[config.mk]
export PLATFORM = asap7
export DESIGN_NAME = controle_irrigacao_flat
export DESIGN_NICKNAME = d
export VERILOG_FILES = /design/src/rtl/irrigacao_pkg.sv /design/src/rtl/controle_irrigacao_if.sv /design/src/rtl/arbitro_irrigacao.sv /design/src/rtl/controle_irrigacao.sv /design/src/flat_wrapper.sv
export SDC_FILE = /design/constraint.sdc
export NUM_CORES = 1
export LEC_CHECK = 0
export BUFFER_PORTS_ARGS = -buffer_cell BUFx4_ASAP7_75t_R
export CAP_MARGIN = 30
export CELL_PAD_IN_SITES_DETAIL_PLACEMENT = 1
export CELL_PAD_IN_SITES_GLOBAL_PLACEMENT = 2
export CORE_MARGIN = 1
export CORE_UTILIZATION = 36
export CORNER = TC
export DETAILED_ROUTE_END_ITERATION = 12
export PLACE_DENSITY_LB_ADDON = 0.15
export SLEW_MARGIN = 20
export SYNTH_ARGS = -nofsm -noshare
export SYNTH_HDL_FRONTEND = slang
export SYNTH_SLANG_ARGS = --single-unit
[constraint.sdc]
# times in ps, capacitances in fF
create_clock -name clock -period 320 [get_ports clock]
set_input_delay 64 -clock clock [delete_from_list [all_inputs] [get_ports clock]]
set_output_delay 64 -clock clock [all_outputs]
set_load 3 [all_outputs]
[src/rtl/irrigacao_pkg.sv]
// irrigacao_pkg: state/grant encodings and default timing parameters for the irrigation sequencer
package irrigacao_pkg;
  typedef enum logic [2:0] {IDLE = 3'd0, PRIME = 3'd1, RUN = 3'd2, COOL = 3'd3, FAULT = 3'd4} state_t;
  typedef enum logic {ASP = 1'b0, GOT = 1'b1} grant_t;
  localparam int PRIME_CYC_DEF = 2;
  localparam int MIN_ON_DEF = 8;
  localparam int MAX_ON_DEF = 1000;
  localparam int COOLDOWN_DEF = 4;
  localparam int CNT_W_DEF = 16;
endpackage

[src/rtl/controle_irrigacao_if.sv]
// controle_irrigacao_if: request/sensor inputs and valve/pump/status outputs; master drives requests, slave is the sequencer
interface controle_irrigacao_if;
  logic reqAspersao;
  logic reqGotejamento;
  logic alarme;
  logic nivelBaixo;
  logic valvulaAspersao;
  logic valvulaGotejamento;
  logic bomba;
  logic falha;
  logic timeoutPulse;
  logic [2:0] estado;
  modport master(
    output reqAspersao, reqGotejamento, alarme, nivelBaixo,
    input valvulaAspersao, valvulaGotejamento, bomba, falha, timeoutPulse, estado
  );
  modport slave(
    input reqAspersao, reqGotejamento, alarme, nivelBaixo,
    output valvulaAspersao, valvulaGotejamento, bomba, falha, timeoutPulse, estado
  );
endinterface

[src/rtl/arbitro_irrigacao.sv]
// arbitro_irrigacao: combinational 2-way round-robin (req_asp, req_got, last_grant -> grant, valid)
module arbitro_irrigacao
  import irrigacao_pkg::*;
(
  input  logic   req_asp,
  input  logic   req_got,
  input  grant_t last_grant,
  output grant_t grant,
  output logic   valid
);
  assign valid = req_asp | req_got;
  assign grant = (req_asp & req_got) ? grant_t'(~last_grant) : (req_asp ? ASP : GOT);
endmodule

[src/rtl/controle_irrigacao.sv]
// controle_irrigacao: pump/valve sequencer (clock, reset_n, bus slave: requests/alarm/level in, valves/pump/falha/timeoutPulse/estado out)
module controle_irrigacao
  import irrigacao_pkg::*;
#(
  parameter int PRIME_CYC = PRIME_CYC_DEF,
  parameter int MIN_ON    = MIN_ON_DEF,
  parameter int MAX_ON    = MAX_ON_DEF,
  parameter int COOLDOWN  = COOLDOWN_DEF,
  parameter int CNT_W     = CNT_W_DEF
) (
  input logic clock,
  input logic reset_n,
  controle_irrigacao_if.slave bus
);
  state_t state_q, state_d;
  grant_t grant_q, grant_d, last_q, last_d, arb_grant;
  logic [CNT_W-1:0] cnt_q, cnt_d;
  logic to_q, to_d, arb_valid, req_cur;
  arbitro_irrigacao u_arb (
    .req_asp   (bus.reqAspersao),
    .req_got   (bus.reqGotejamento),
    .last_grant(last_q),
    .grant     (arb_grant),
    .valid     (arb_valid)
  );
  assign req_cur = (grant_q == ASP) ? bus.reqAspersao : bus.reqGotejamento;
  always_ff @(posedge clock or negedge reset_n) begin
    if (!reset_n) begin
      state_q <= IDLE;
      grant_q <= ASP;
      last_q  <= GOT;
      cnt_q   <= '0;
      to_q    <= 1'b0;
    end else begin
      state_q <= state_d;
      grant_q <= grant_d;
      last_q  <= last_d;
      cnt_q   <= cnt_d;
      to_q    <= to_d;
    end
  end
  // Every entry into COOL from a grant records it for round-robin; entry from FAULT does not.
  always_comb begin
    state_d = state_q;
    grant_d = grant_q;
    last_d  = last_q;
    cnt_d   = cnt_q + CNT_W'(1);
    to_d    = 1'b0;
    unique case (state_q)
      IDLE: begin
        cnt_d = '0;
        if (bus.alarme) state_d = FAULT;
        else if (!bus.nivelBaixo && arb_valid) begin
          state_d = PRIME;
          grant_d = arb_grant;
        end
      end
      PRIME: begin
        if (bus.alarme) state_d = FAULT;
        else if (bus.nivelBaixo) begin
          state_d = COOL;
          last_d  = grant_q;
          cnt_d   = '0;
        end else if (cnt_q == CNT_W'(PRIME_CYC - 1)) begin
          state_d = RUN;
          cnt_d   = '0;
        end
      end
      RUN: begin
        if (bus.alarme) state_d = FAULT;
        else if (bus.nivelBaixo || cnt_q == CNT_W'(MAX_ON - 1) || (!req_cur && cnt_q >= CNT_W'(MIN_ON - 1))) begin
          state_d = COOL;
          last_d  = grant_q;
          cnt_d   = '0;
          to_d    = !bus.nivelBaixo && cnt_q == CNT_W'(MAX_ON - 1);
        end
      end
      COOL: begin
        if (bus.alarme) state_d = FAULT;
        else if (cnt_q == CNT_W'(COOLDOWN - 1)) state_d = IDLE;
      end
      FAULT: begin
        cnt_d = '0;
        if (!bus.alarme) state_d = COOL;
      end
      default: state_d = IDLE;
    endcase
  end
  assign bus.valvulaAspersao    = (state_q == PRIME || state_q == RUN) && grant_q == ASP;
  assign bus.valvulaGotejamento = (state_q == PRIME || state_q == RUN) && grant_q == GOT;
  assign bus.bomba              = state_q == RUN;
  assign bus.falha              = state_q == FAULT;
  assign bus.timeoutPulse       = to_q;
  assign bus.estado             = state_q;
endmodule

[src/flat_wrapper.sv]
// flat-port wrapper written by rule: the top's interface ports become plain ports
module controle_irrigacao_flat import irrigacao_pkg::*;
#(
  parameter int PRIME_CYC = PRIME_CYC_DEF,
  parameter int MIN_ON    = MIN_ON_DEF,
  parameter int MAX_ON    = MAX_ON_DEF,
  parameter int COOLDOWN  = COOLDOWN_DEF,
  parameter int CNT_W     = CNT_W_DEF
)
  (clock, reset_n, bus_reqAspersao, bus_reqGotejamento, bus_alarme, bus_nivelBaixo, bus_valvulaAspersao, bus_valvulaGotejamento, bus_bomba, bus_falha, bus_timeoutPulse, bus_estado);
  controle_irrigacao_if bus_i ();
  input logic clock;
  input logic reset_n;
  input wire logic [$bits(bus_i.reqAspersao)-1:0] bus_reqAspersao;
  input wire logic [$bits(bus_i.reqGotejamento)-1:0] bus_reqGotejamento;
  input wire logic [$bits(bus_i.alarme)-1:0] bus_alarme;
  input wire logic [$bits(bus_i.nivelBaixo)-1:0] bus_nivelBaixo;
  output wire logic [$bits(bus_i.valvulaAspersao)-1:0] bus_valvulaAspersao;
  output wire logic [$bits(bus_i.valvulaGotejamento)-1:0] bus_valvulaGotejamento;
  output wire logic [$bits(bus_i.bomba)-1:0] bus_bomba;
  output wire logic [$bits(bus_i.falha)-1:0] bus_falha;
  output wire logic [$bits(bus_i.timeoutPulse)-1:0] bus_timeoutPulse;
  output wire logic [$bits(bus_i.estado)-1:0] bus_estado;
  assign bus_i.reqAspersao = bus_reqAspersao;
  assign bus_i.reqGotejamento = bus_reqGotejamento;
  assign bus_i.alarme = bus_alarme;
  assign bus_i.nivelBaixo = bus_nivelBaixo;
  assign bus_valvulaAspersao = bus_i.valvulaAspersao;
  assign bus_valvulaGotejamento = bus_i.valvulaGotejamento;
  assign bus_bomba = bus_i.bomba;
  assign bus_falha = bus_i.falha;
  assign bus_timeoutPulse = bus_i.timeoutPulse;
  assign bus_estado = bus_i.estado;
  controle_irrigacao #(.PRIME_CYC(PRIME_CYC), .MIN_ON(MIN_ON), .MAX_ON(MAX_ON), .COOLDOWN(COOLDOWN), .CNT_W(CNT_W)) u_core (.clock(clock), .reset_n(reset_n), .bus(bus_i));
endmodule
---- Word level (Yosys, flattened, before mapping) ----
Cells that the tools add are included.
storage, ports and cells
  flip-flop bits (word level) ............. 22
  word-level logic and storage cells ...... 72
  output and inout bits ................... 8
  bits of input ports ..................... 6
cells by class
  bitwise operators ....................... 5
  equal/unequal tests ..................... 16
  multiplexer cells ....................... 28
  $add $sub $neg .......................... 1
  reductions and logical operators ........ 16
  $lt $le $gt $ge ......................... 1
operators by type and width
  kind                                                                     number
  16-bit 2-to-1 mux                                                        5
  16-bit case mux with 3 select lines                                      1
  3-bit 2-to-1 mux                                                         10
  16-bit by 1-bit adder with 16-bit output, second input constant          1
  16-bit by 1-bit equality test with 1-bit output, second input constant   1
  16-bit by 10-bit equality test with 1-bit output, second input constant  1
  16-bit by 2-bit equality test with 1-bit output, second input constant   1
  16-bit by 3-bit >= comparator with 1-bit output, second input constant   1
  3-bit case mux with 5 select lines                                       1
  1-bit 2-to-1 mux                                                         10
  5-bit AND reduction                                                      2
  3-bit by 2-bit != test with 1-bit output, second input constant          3
  2-bit != test, second input constant                                     4
  3-bit by 2-bit equality test with 1-bit output, second input constant    2
  1-bit logical AND                                                        5
  4-bit by 3-bit != test with 1-bit output, second input constant          1
  3-bit by 1-bit equality test with 1-bit output, second input constant    1
  3-bit equality test, second input constant                               1
  3-bit zero test                                                          1
  1-bit logical OR                                                         3
  1-bit inverter                                                           3
  3-bit AND reduction                                                      1
  1-bit zero test                                                          2
  2-bit by 1-bit != test with 1-bit output, second input constant          1
  other kinds (5)                                                          5

---- Depth between registers and ports, before layout ----
Gate-level depths: netlist (run 1).
  depth in word-level cells ............... 7
  depth in mapped cells ................... 8

---- Cells and area by module ----
A second synthesis (run 1) with hierarchy kept.
second synthesis, totals
  cell total of the unflattened synthesis .. 143
  area total of the unflattened synthesis .. 20.062 um^2
by module, submodules not included
  module              area each (um^2)  seq. area each (um^2)  instances  cells an instance
  controle_irrigacao  19.800            8.340                  1          140
  arbitro_irrigacao   0.262             0.000                  1          3

---- Worst setup path after synthesis (run 1) ----
Ideal clock, no wire load.
  path type ............................... flip-flop to flip-flop
  from .................................... reg u_core.cnt_q[1]
  to ...................................... reg u_core.cnt_q[15]
  data required time ...................... 301.5 ps
  path slack .............................. -26.1 ps
  stages on the path, launching flop included .. 8
  period minus slack after synthesis ...... 346.1 ps
  arrival time ............................ 327.6 ps
  library setup time ...................... 18.5 ps
  path through ............................ DFFASRHQNx1 OR3x1 BUFx3 OR3x1 OR5x1 OR3x1 XOR2x2 AND2x4
on the way
  word-level cells in the longest chain between the ends .. 6
RTL lines
  item                                                                                                                 RTL line                  RTL
  start: declaration                                                                                                   controle_irrigacao.sv:17  logic [CNT_W-1:0] cnt_q, cnt_d;
  start signal: assignment                                                                                             controle_irrigacao.sv:38  cnt_q <= cnt_d;
  16-bit by 3-bit >= comparator with 1-bit output or 16-bit by 10-bit equality test with 1-bit output (tied branches)  controle_irrigacao.sv:71  else if (bus.nivelBaixo || cnt_q == CNT_W'(MAX_ON - 1) || (!req_cur && cnt_q >= CNT_W'(MIN_ON - 1))) begin
  1-bit logical AND or 1-bit logical OR (tied branches)                                                                controle_irrigacao.sv:71
  1-bit logical OR                                                                                                     controle_irrigacao.sv:71
  16-bit 2-to-1 mux                                                                                                    controle_irrigacao.sv:71
  16-bit 2-to-1 mux                                                                                                    controle_irrigacao.sv:70  if (bus.alarme) state_d = FAULT;
  16-bit case mux with 3 select lines *                                                                                controle_irrigacao.sv:49  unique case (state_q)
  named net u_core.cnt_d[15]                                                                                           controle_irrigacao.sv:17
The timed path passes the listed nets; every way through them passes the cells marked *.
A chain may end at the register's enable or synchronous reset.

---- Worst setup path after layout (run 1) ----
  from .................................... reg u_core.cnt_q[8]
  to ...................................... reg u_core.cnt_q[15]
Same word-level chain as after synthesis.

==> impl_metrics.yaml, run 1 <==
run_status:
  outcome: "complete, no violations"
detailed_routing:
  viasPerCell: 6.07
  wl_m4_um: 14
  vias: 1426
  first_pass_iters: 2
  routedWlPerCell_um: 1.67
  wl_m2_um: 160
  drt_iter0_markers: 38
  m3_length_um: 206
  drc_errors: 0
  detail-route-antenna-nets: 0
  finalWirelength_um: 392
clock_network:
  clockRootBuffer: "BUFx2"
  clkTransAtPathRegs_ps: 39
  cts_buffers: 3
  clockBufferDepth: 2
  cts.sinks: 22
  cts_tree: "done"
  clkLatencyLatePin_ps: 49
  h-tree-depth: 1
  cts_hold_buffers: 0
global_routing:
  grt_overflow: 0
  grt_pass1_vias: 1415
  grt_max_degree: 23
  grt_use_total_pct: 6.03
  grt_pass1_wl_um: 666
sta:
  skew_ps: 5.20
  rsz0062_at_grt: "false"
  worst_slew_pin_slew_ps: 57.4
  fin_setup_tns_ps: 0
  slew_violations: 0
  max_slew_margin_pct: 82.1
  fmax_ghz: 3.23
  finalHoldViolCount: 0
  fin_ws_ps: 10.0
  period_minus_slack_ps: 310
  timing.final.crit_share_pct: 96.9
  finalSetupViolCount: 0
final_layout:
  antenna_cells: 0
  drive_gt1_share_pct: 36.1
  areaGrowthSynthToFinish_pct: 27.3
  finish.utilization_pct: 47.9
  nFillCells: 345
  finish.instance_area_sq_um: 24.3
  fin_nets: 190
critical_path:
  rrSetupSlack_ps: 10
  critPathKind: "register to register"
  cp_slowest_cell: "DFFASRHQNx1"
  cp.arrival_ps: 344
  cp_max_fo: 4
  crit_start: "u_core.cnt_q[8]"
  worst_ep_required_time_ps: 354
  reg2reg_from: "u_core.cnt_q[8]"
  slowest_delay_ps: 76
  start_kind: "register"
  path_common_cell: "OR5x1"
  path_cells: "OR5x1, OR5x1, OR3x1, XOR2x2, AND2x4"
  critPathCaptureType: "register"
synth:
  yosysUniqueCellTypes: 27
  yosysTopAreaCellShare_pct: 43.6
  ys_ff_latch: 22
  synth.avg_cell_area_sq_um: 0.143
  syn_area_sq_um: 19.1
  syn_inst: 134
  synth_top_area_cell: "DFFASRHQNx1"
  netlist_top_cells_area: "DFFASRHQNx1 (44%), AND2x2 (6.4%), AND3x1 (6.4%)"
  yosysWarnings: 1
  ys_seq_area_share_pct: 43.6
placed_design:
  place_area_sq_um: 23.9
  port_buffers: 13
  pre_cts_slack_ps: 14.1
  hpwl_um: 310
  gp_congestion: 0.529
power:
  power.density_mw_per_mm2: 11700
  p_leak_nw: 18.9
  ir_drop_mv: 2.45
floorplanning:
  die_y_um: 9.29
  die_w_um: 9.29
  dieArea_sq_um: 86.2
  io_pins: 14
  start_util_pct: 37.6
  std_cell_rows: 26
  coreArea_sq_um: 50.8
worst_hold_path:
  hold_class: "input pin to async pin"
run:
  max-cap-violations: 0
repair_timing:
action                     4_1_cts  5_1_grt
setup buffers                    0        1
setup endpoints to repair        0        1
gates resized for setup          0        0
per-stage QoR:
step | total power [mW] | hold slack (ps) | cells
finish | 0.286 | 15.5 | 235
global route | 0.298 | 14.2 | 235
CTS | 0.288 | 16.0 | 234
detailed placement | 0.243 | 74.9 | 230
global placement | 0.242 | 73.6 | 230
floorplan | 0.197 | 37.3 | 155
layout by cell type, fill, tap and decap left out, types with 2 or more instances in the layout:
cell type / synthesis / layout
AO221x1: 3 / 3
BUFx4: 0 / 13
OR5x1: 4 / 4
TIEHIx1: 1 / 22
AOI22x1: 2 / 2
INVx1: 11 / 11
OR2x2: 4 / 4
BUFx2: 3 / 3
XOR2x2: 5 / 5
AND2x2: 14 / 14
AND4x1: 3 / 3
OA211x2: 4 / 4
OA21x2: 4 / 4
AND3x1: 14 / 14
OR3x1: 8 / 8
AND5x1: 2 / 2
OAI21x1: 6 / 6
DFFASRHQNx1: 22 / 22
BUFx3: 2 / 15
AO21x1: 3 / 3
NAND2x1: 10 / 10
AOI21x1: 3 / 3
layer usage:
| metal | part of all wire, % | track usage (%) | up-vias |
|---|---|---|---|
| M1 | - | - | 551 |
| M2 | 41 | 13.0 | 820 |
| M3 | 53 | 12.7 | 44 |
| M4 | 3.6 | 1.32 | 11 |
| M5 | 2.8 | 2.07 | 0 |
| M6 | 0 | 0 | 0 |
| M7 | 0 | 0 | - |
report_power, final:
part,switching (mW),internal [mW],leakage (nW)
clock,0.0251,0.0202,0.443
combinational,0.0813,0.0798,15.1
sequential,0.00819,0.0712,3.29
registers in the layout (all words and copies together), names as in the netlist:
name                     count
u_core.cnt_q                16
u_core.last_q                1
u_core.bus.timeoutPulse      1
u_core.bus.estado            3
u_core.grant_q               1
worst paths after layout:
path / end / cells after the start
max: u_core.cnt_q[15] / 5
min: u_core.cnt_q[9] / 1
max reg2reg: u_core.cnt_q[15] / 5
min reg2reg: u_core.cnt_q[4] / 2
max in group asynchronous: u_core.last_q / 1
min in group clock: u_core.grant_q / 2
critical path: cells and delay by family, from the launching register on:
| family | cells | cell delay [ps] |
|---|---|---|
| AND/OR/NAND/NOR | 4 | 183 |
| flip-flops | 1 | 76 |
| XOR/XNOR | 1 | 36 |
cell type report:
type | instances | area, sq um | area share (%)
flip-flops and latches | 22 | 8.34 | 34.3
repair buffers | 29 | 2.78 | 11.4
clock buffers | 4 | 0.394 | 1.62
tie cells | 22 | 0.962 | 3.95
multi-input cells | 95 | 9.86 | 40.5
inverters | 11 | 0.481 | 1.98
well taps | 52 | 1.52 | 6.23
cell families after synthesis:
| family | share of synthesized area, % |
|---|---|
| flops | 43.6 |
| compound gates | 16.6 |
| xor+xnor | 4.20 |
| buf+inv | 4.58 |
| simple gates | 30.7 |
| other cells | 0.229 |
synth_stat cells:
cell type and count:
AND2x2 14, AND2x4 1, AND3x1 14, AND4x1 3
AND5x1 2, AO21x1 3, AO221x1 3, AO32x1 1
AOI21x1 3, AOI22x1 2, BUFx2 3, BUFx3 2
DFFASRHQNx1 22, INVx1 11, NAND2x1 10, NOR2x1 1
NOR3x1 1, OA211x2 4, OA21x2 4, OA22x2 1
OAI21x1 6, OR2x2 4, OR3x1 8, OR4x1 1
OR5x1 4, TIEHIx1 1, XOR2x2 5
(Power assumes the default switching activity.)
==> inputs of run 2 (changes only) <==
--- a/config.mk
+++ b/config.mk
@@ -5,12 +5,12 @@
 export SDC_FILE = /design/constraint.sdc
 export NUM_CORES = 1
 export LEC_CHECK = 0
-export BUFFER_PORTS_ARGS = -buffer_cell BUFx4_ASAP7_75t_R
+export BUFFER_PORTS_ARGS = -buffer_cell BUFx2_ASAP7_75t_R
 export CAP_MARGIN = 30
 export CELL_PAD_IN_SITES_DETAIL_PLACEMENT = 1
 export CELL_PAD_IN_SITES_GLOBAL_PLACEMENT = 2
 export CORE_MARGIN = 1
-export CORE_UTILIZATION = 36
+export CORE_UTILIZATION = 40
 export CORNER = TC
 export DETAILED_ROUTE_END_ITERATION = 12
 export PLACE_DENSITY_LB_ADDON = 0.15
==> constraint.sdc (replaced) <==
# times in ps, capacitances in fF
create_clock -name clock -period 355 [get_ports clock]
set_input_delay 71 -clock clock [delete_from_list [all_inputs] [get_ports clock]]
set_output_delay 71 -clock clock [all_outputs]
set_load 3 [all_outputs]
==> run 2 against run 1 <==
Against the previous run: clock power is 25% lower; critical endpoint is now bus_valvulaAspersao; routed wire length is 2.3% lower; setup slack better by 8.3 ps; largest power group unchanged; global-route usage is 0.21 points higher; combinational power is 22% lower.
==> impl_metrics.yaml, run 2 (synthesized netlist as in run 1, its figures left out) <==
run_status:
  outcome: "complete, no violations"
detailed_routing:
  wl_m4_um: 21
  finalWirelength_um: 383
  drc_errors: 0
  first_pass_iters: 4
  detail-route-antenna-nets: 0
  m3_length_um: 193
  vias: 1383
  wl_m2_um: 154
  viasPerCell: 6.09
  drt_iter0_markers: 6
  routedWlPerCell_um: 1.69
clock_network:
  cts_resized: 0
  cts_buffers: 3
  cts_tree: "done"
  clockRootBuffer: "BUFx2"
  cts_setup_buffers: 0
  clockBufferDepth: 2
  cts_hold_buffers: 0
  h-tree-depth: 1
  clkTransAtPathRegs_ps: 40
  clkLatencyLatePin_ps: 50
  cts.sinks: 22
sta:
  timing.final.crit_share_pct: 94.9
  slew_violations: 0
  fmax_ghz: 2.97
  worst_slew_pin_slew_ps: 118
  hold-worst-slack_ps: 27.0
  fin_setup_tns_ps: 0
  finalSetupViolCount: 0
  finalHoldViolCount: 0
  period_minus_slack_ps: 337
  skew_ps: 4.48
  max_slew_margin_pct: 63.0
  rsz0062_at_grt: "false"
critical_path:
  rrSetupSlack_ps: 18
  start_kind: "register"
  worst_ep_required_time_ps: 284
  cp.arrival_ps: 266
  cp_slowest_cell: "DFFASRHQNx1"
  cp_max_fo: 10
  critPathKind: "register to output pin"
  crit_family: "flip-flops"
  critPathCaptureType: "output pin"
  path_buf_inv: 2
  slowest_delay_ps: 97
  path_cells: "INVx1, AND2x2, OA211x2, BUFx2"
final_layout:
  layout_common_cells: "DFFASRHQNx1 (22), TIEHIx1 (22), BUFx2 (16), AND3x1 (14), AND2x2 (14)"
  areaGrowthSynthToFinish_pct: 21.4
  largest_register_ffs: 16
  regMostFlops: "u_core.cnt_q"
  finish.utilization_pct: 50.1
  nFillCells: 336
  fin_nets: 184
  drive_gt1_share_pct: 33.9
  antenna_cells: 0
run:
  max-cap-violations: 0
global_routing:
  grt_max_degree: 23
  grt_overflow: 0
  grt_pass1_wl_um: 620
  grt_use_total_pct: 6.25
  grt_pass1_vias: 1384
placed_design:
  port_buffers: 13
  hpwl_um: 295
  gp_congestion: 0.507
floorplanning:
  io_pins: 14
  die_y_um: 8.91
  start_util_pct: 41.3
  dieArea_sq_um: 79.4
  coreArea_sq_um: 46.3
  std_cell_rows: 25
  die_w_um: 8.91
power:
  p_leak_nw: 16.9
  ir_drop_mv: 2.23
  power.density_mw_per_mm2: 10100
worst_hold_path:
  hold_class: "input pin to async pin"
[run 2: layer usage]
| metal | part of all wire (%) | track usage (%) |
|---|---|---|
| M7 | 0 | 0 |
| M6 | 0 | 0 |
| M4 | 5.5 | 1.31 |
| M5 | 3.4 | 2.25 |
| M2 | 40 | 13.9 |
| M3 | 50 | 12.8 |
[run 2: layout make-up]
| class | count | area (sq um) | area share [%] |
|---|---|---|---|
| clock buffer | 3 | 0.219 | 0.942 |
| clock inverter | 1 | 0.0729 | 0.314 |
| inverter | 11 | 0.481 | 2.07 |
| multi-input combinational | 95 | 9.86 | 42.5 |
| sequential | 22 | 8.34 | 35.9 |
| tap | 50 | 1.46 | 6.28 |
| tie | 22 | 0.962 | 4.15 |
| timing repair buffer | 23 | 1.82 | 7.85 |
[run 2: report_power, final]
group          internal (mW)  switching (mW)  total [mW]
clock network        0.00999          0.0240      0.0339
logic                 0.0573          0.0682       0.126
registers             0.0642          0.0108      0.0750
total                  0.132           0.103       0.234
[run 2: through the flow]
step                area (sq um)  power [mW]  worst slack (ps)  std cells
global route                23.2       0.245              6.77        227
finish                      23.2       0.234              18.3        227
CTS                         23.2       0.237              17.9        227
global placement            22.9       0.201              30.6        223
floorplan                   20.0       0.178              8.89        155
detailed placement          22.9       0.203              20.7        223
[run 2: path summary, 6_finish.rpt]
path / to / startpoint / cells past startpoint
hold reg to reg: u_core.cnt_q[4] / u_core.cnt_q[4] / 2
max in group asynchronous: u_core.last_q / reset_n / 1
setup / recovery: bus_valvulaAspersao / u_core.bus.estado[0] / 4
min in group clock: u_core.grant_q / bus_reqGotejamento / 2
setup reg to reg: u_core.cnt_q[12] / u_core.cnt_q[13] / 6
hold / removal: u_core.cnt_q[13] / reset_n / 1
==> inputs of run 3 (changes only) <==
--- a/config.mk
+++ b/config.mk
@@ -10,7 +10,7 @@
 export CELL_PAD_IN_SITES_DETAIL_PLACEMENT = 1
 export CELL_PAD_IN_SITES_GLOBAL_PLACEMENT = 2
 export CORE_MARGIN = 1
-export CORE_UTILIZATION = 40
+export CORE_UTILIZATION = 43
 export CORNER = TC
 export DETAILED_ROUTE_END_ITERATION = 12
 export PLACE_DENSITY_LB_ADDON = 0.15
==> constraint.sdc (replaced) <==
# times in ps, capacitances in fF
create_clock -name clock -period 395 [get_ports clock]
set_input_delay 79 -clock clock [delete_from_list [all_inputs] [get_ports clock]]
set_output_delay 79 -clock clock [all_outputs]
set_load 3 [all_outputs]
==> run 3 against run 2 <==
Against the previous run: routed wire length down 3.7%; hold slack better by 11 ps; die area decreased by 5.4%; highest routed layer unchanged.
==> impl_metrics.yaml, run 3 (synthesized netlist as in run 1, its figures left out) <==
run_status:
  outcome: "complete, no violations"
clock_network:
  clkLatencyLatePin_ps: 47
  cts_setup_buffers: 0
  clockBufferDepth: 2
  clkTransAtPathRegs_ps: 36
  clockRootBuffer: "BUFx2"
  h-tree-depth: 1
  cts.sinks: 22
  cts_hold_buffers: 0
  cts_resized: 0
  cts_tree: "done"
  cts_buffers: 3
detailed_routing:
  routedWlPerCell_um: 1.70
  detail-route-antenna-nets: 0
  drc_errors: 0
  first_pass_iters: 3
  drt_iter0_markers: 16
  vias: 1345
  viasPerCell: 6.20
  finalWirelength_um: 369
sta:
  fin_setup_tns_ps: 0
  timing.final.crit_share_pct: 87.3
  fmax_ghz: 2.90
  rsz0062_at_grt: "false"
  finalSetupViolCount: 0
  finalHoldViolCount: 0
  skew_ps: 4.50
  period_minus_slack_ps: 345
  slew_violations: 0
  max_slew_margin_pct: 64.5
  worst_slew_pin_slew_ps: 114
global_routing:
  grt_pass1_vias: 1313
  grt_pass1_wl_um: 633
  grt_max_degree: 23
  grt_overflow: 0
  grt_use_total_pct: 6.45
final_layout:
  nFillCells: 315
  regMostFlops: "u_core.cnt_q"
  fin_nets: 177
  antenna_cells: 0
  areaGrowthSynthToFinish_pct: 17.5
  drive_gt1_share_pct: 30.8
  largest_register_ffs: 16
  finish.instance_area_sq_um: 22.5
  final_cells: 217
  layout_common_cells: "DFFASRHQNx1 (22), TIEHIx1 (22), BUFx2 (16), AND3x1 (14), AND2x2 (14)"
power:
  power.density_mw_per_mm2: 9040
  ir_drop_mv: 1.62
  p_leak_nw: 15.5
critical_path:
  rr_endpoint: "u_core.cnt_q[15]"
  cp.arrival_ps: 266
  rr_worst_depth: 6
  rrSetupSlack_ps: 54
  worst_ep_required_time_ps: 316
  cp_slowest_cell: "DFFASRHQNx1"
  reg2reg_from: "u_core.cnt_q[0]"
  critPathKind: "register to output pin"
  slowest_delay_ps: 95
  critPathCaptureType: "output pin"
  path_cells: "INVx1, AND2x2, OA211x2, BUFx2"
  cp_max_fo: 10
  start_kind: "register"
run:
  max-cap-violations: 0
worst_hold_path:
  hold_class: "input pin to async pin"
placed_design:
  hpwl_um: 295
  dp.cells: 214
  gp_congestion: 0.496
  place_area_sq_um: 22.2
  port_buffers: 13
floorplanning:
  die_w_um: 8.67
  start_util_pct: 44.8
  coreArea_sq_um: 42.7
  std_cell_rows: 24
  dieArea_sq_um: 75.1
  die_y_um: 8.67
  io_pins: 14
## run 3: power breakdown
part,leakage (nW),internal [mW],switching (mW)
combinational,12.0,0.0490,0.0572
clock,0.205,0.00798,0.0191
sequential,3.29,0.0578,0.0120
## run 3: area by class of cell
cell class / count / area, sq um / area share [%]
tie cells: 22 / 0.962 / 4.28
inverters: 11 / 0.481 / 2.14
clock buffers: 3 / 0.219 / 0.973
repair buffers: 16 / 1.21 / 5.39
well taps: 48 / 1.40 / 6.23
multi-input cells: 95 / 9.86 / 43.9
flip-flops and latches: 22 / 8.34 / 37.1
## run 3: how the worst max path moves through the flow
| stage | start | endpoint | slack, ps | cells past startpoint |
|---|---|---|---|---|
| CTS | u_core.bus.estado[0] | bus_valvulaAspersao | 51 | 4 |
| floorplan | u_core.cnt_q[1] | u_core.cnt_q[15] | 49 | 7 |
| finish | u_core.bus.estado[0] | bus_valvulaAspersao | 50 | 4 |
| global placement | u_core.cnt_q[0] | u_core.cnt_q[15] | 59 | 6 |
| global route | u_core.bus.estado[0] | bus_valvulaAspersao | 42 | 4 |
| detailed placement | u_core.cnt_q[0] | u_core.cnt_q[15] | 55 | 6 |
## run 3: per-layer routing
metal	track usage, %	vias to the layer above	routed length [um]	share of wire (%)
M1	-	524	-	-
M2	13.9	749	144	39
M3	14.0	64	195	53
M4	1.46	8	23	6.2
M5	1.70	0	7	1.9
M6	0	0	0	0
M7	0	-	0	0
## run 3: through the flow
step	utilization, %	worst slack (ps)	total power, mW	hold WS, ps
finish	52.6	50.0	0.203	38.0
detailed placement	52.1	55.3	0.178	74.8
CTS	52.6	50.5	0.205	38.6
global placement	52.1	59.3	0.177	74.1
floorplan	-	48.9	0.160	52.3
global route	52.6	42.1	0.212	38.3
## run 3: worst max-delay path, delay by kind of cell, from the launching register on
family,cells,cell delay (ps)
DFF,1,95
buffers and inverters,2,58
AOI/OAI and AO/OA,1,31
and+or+nand+nor,1,32
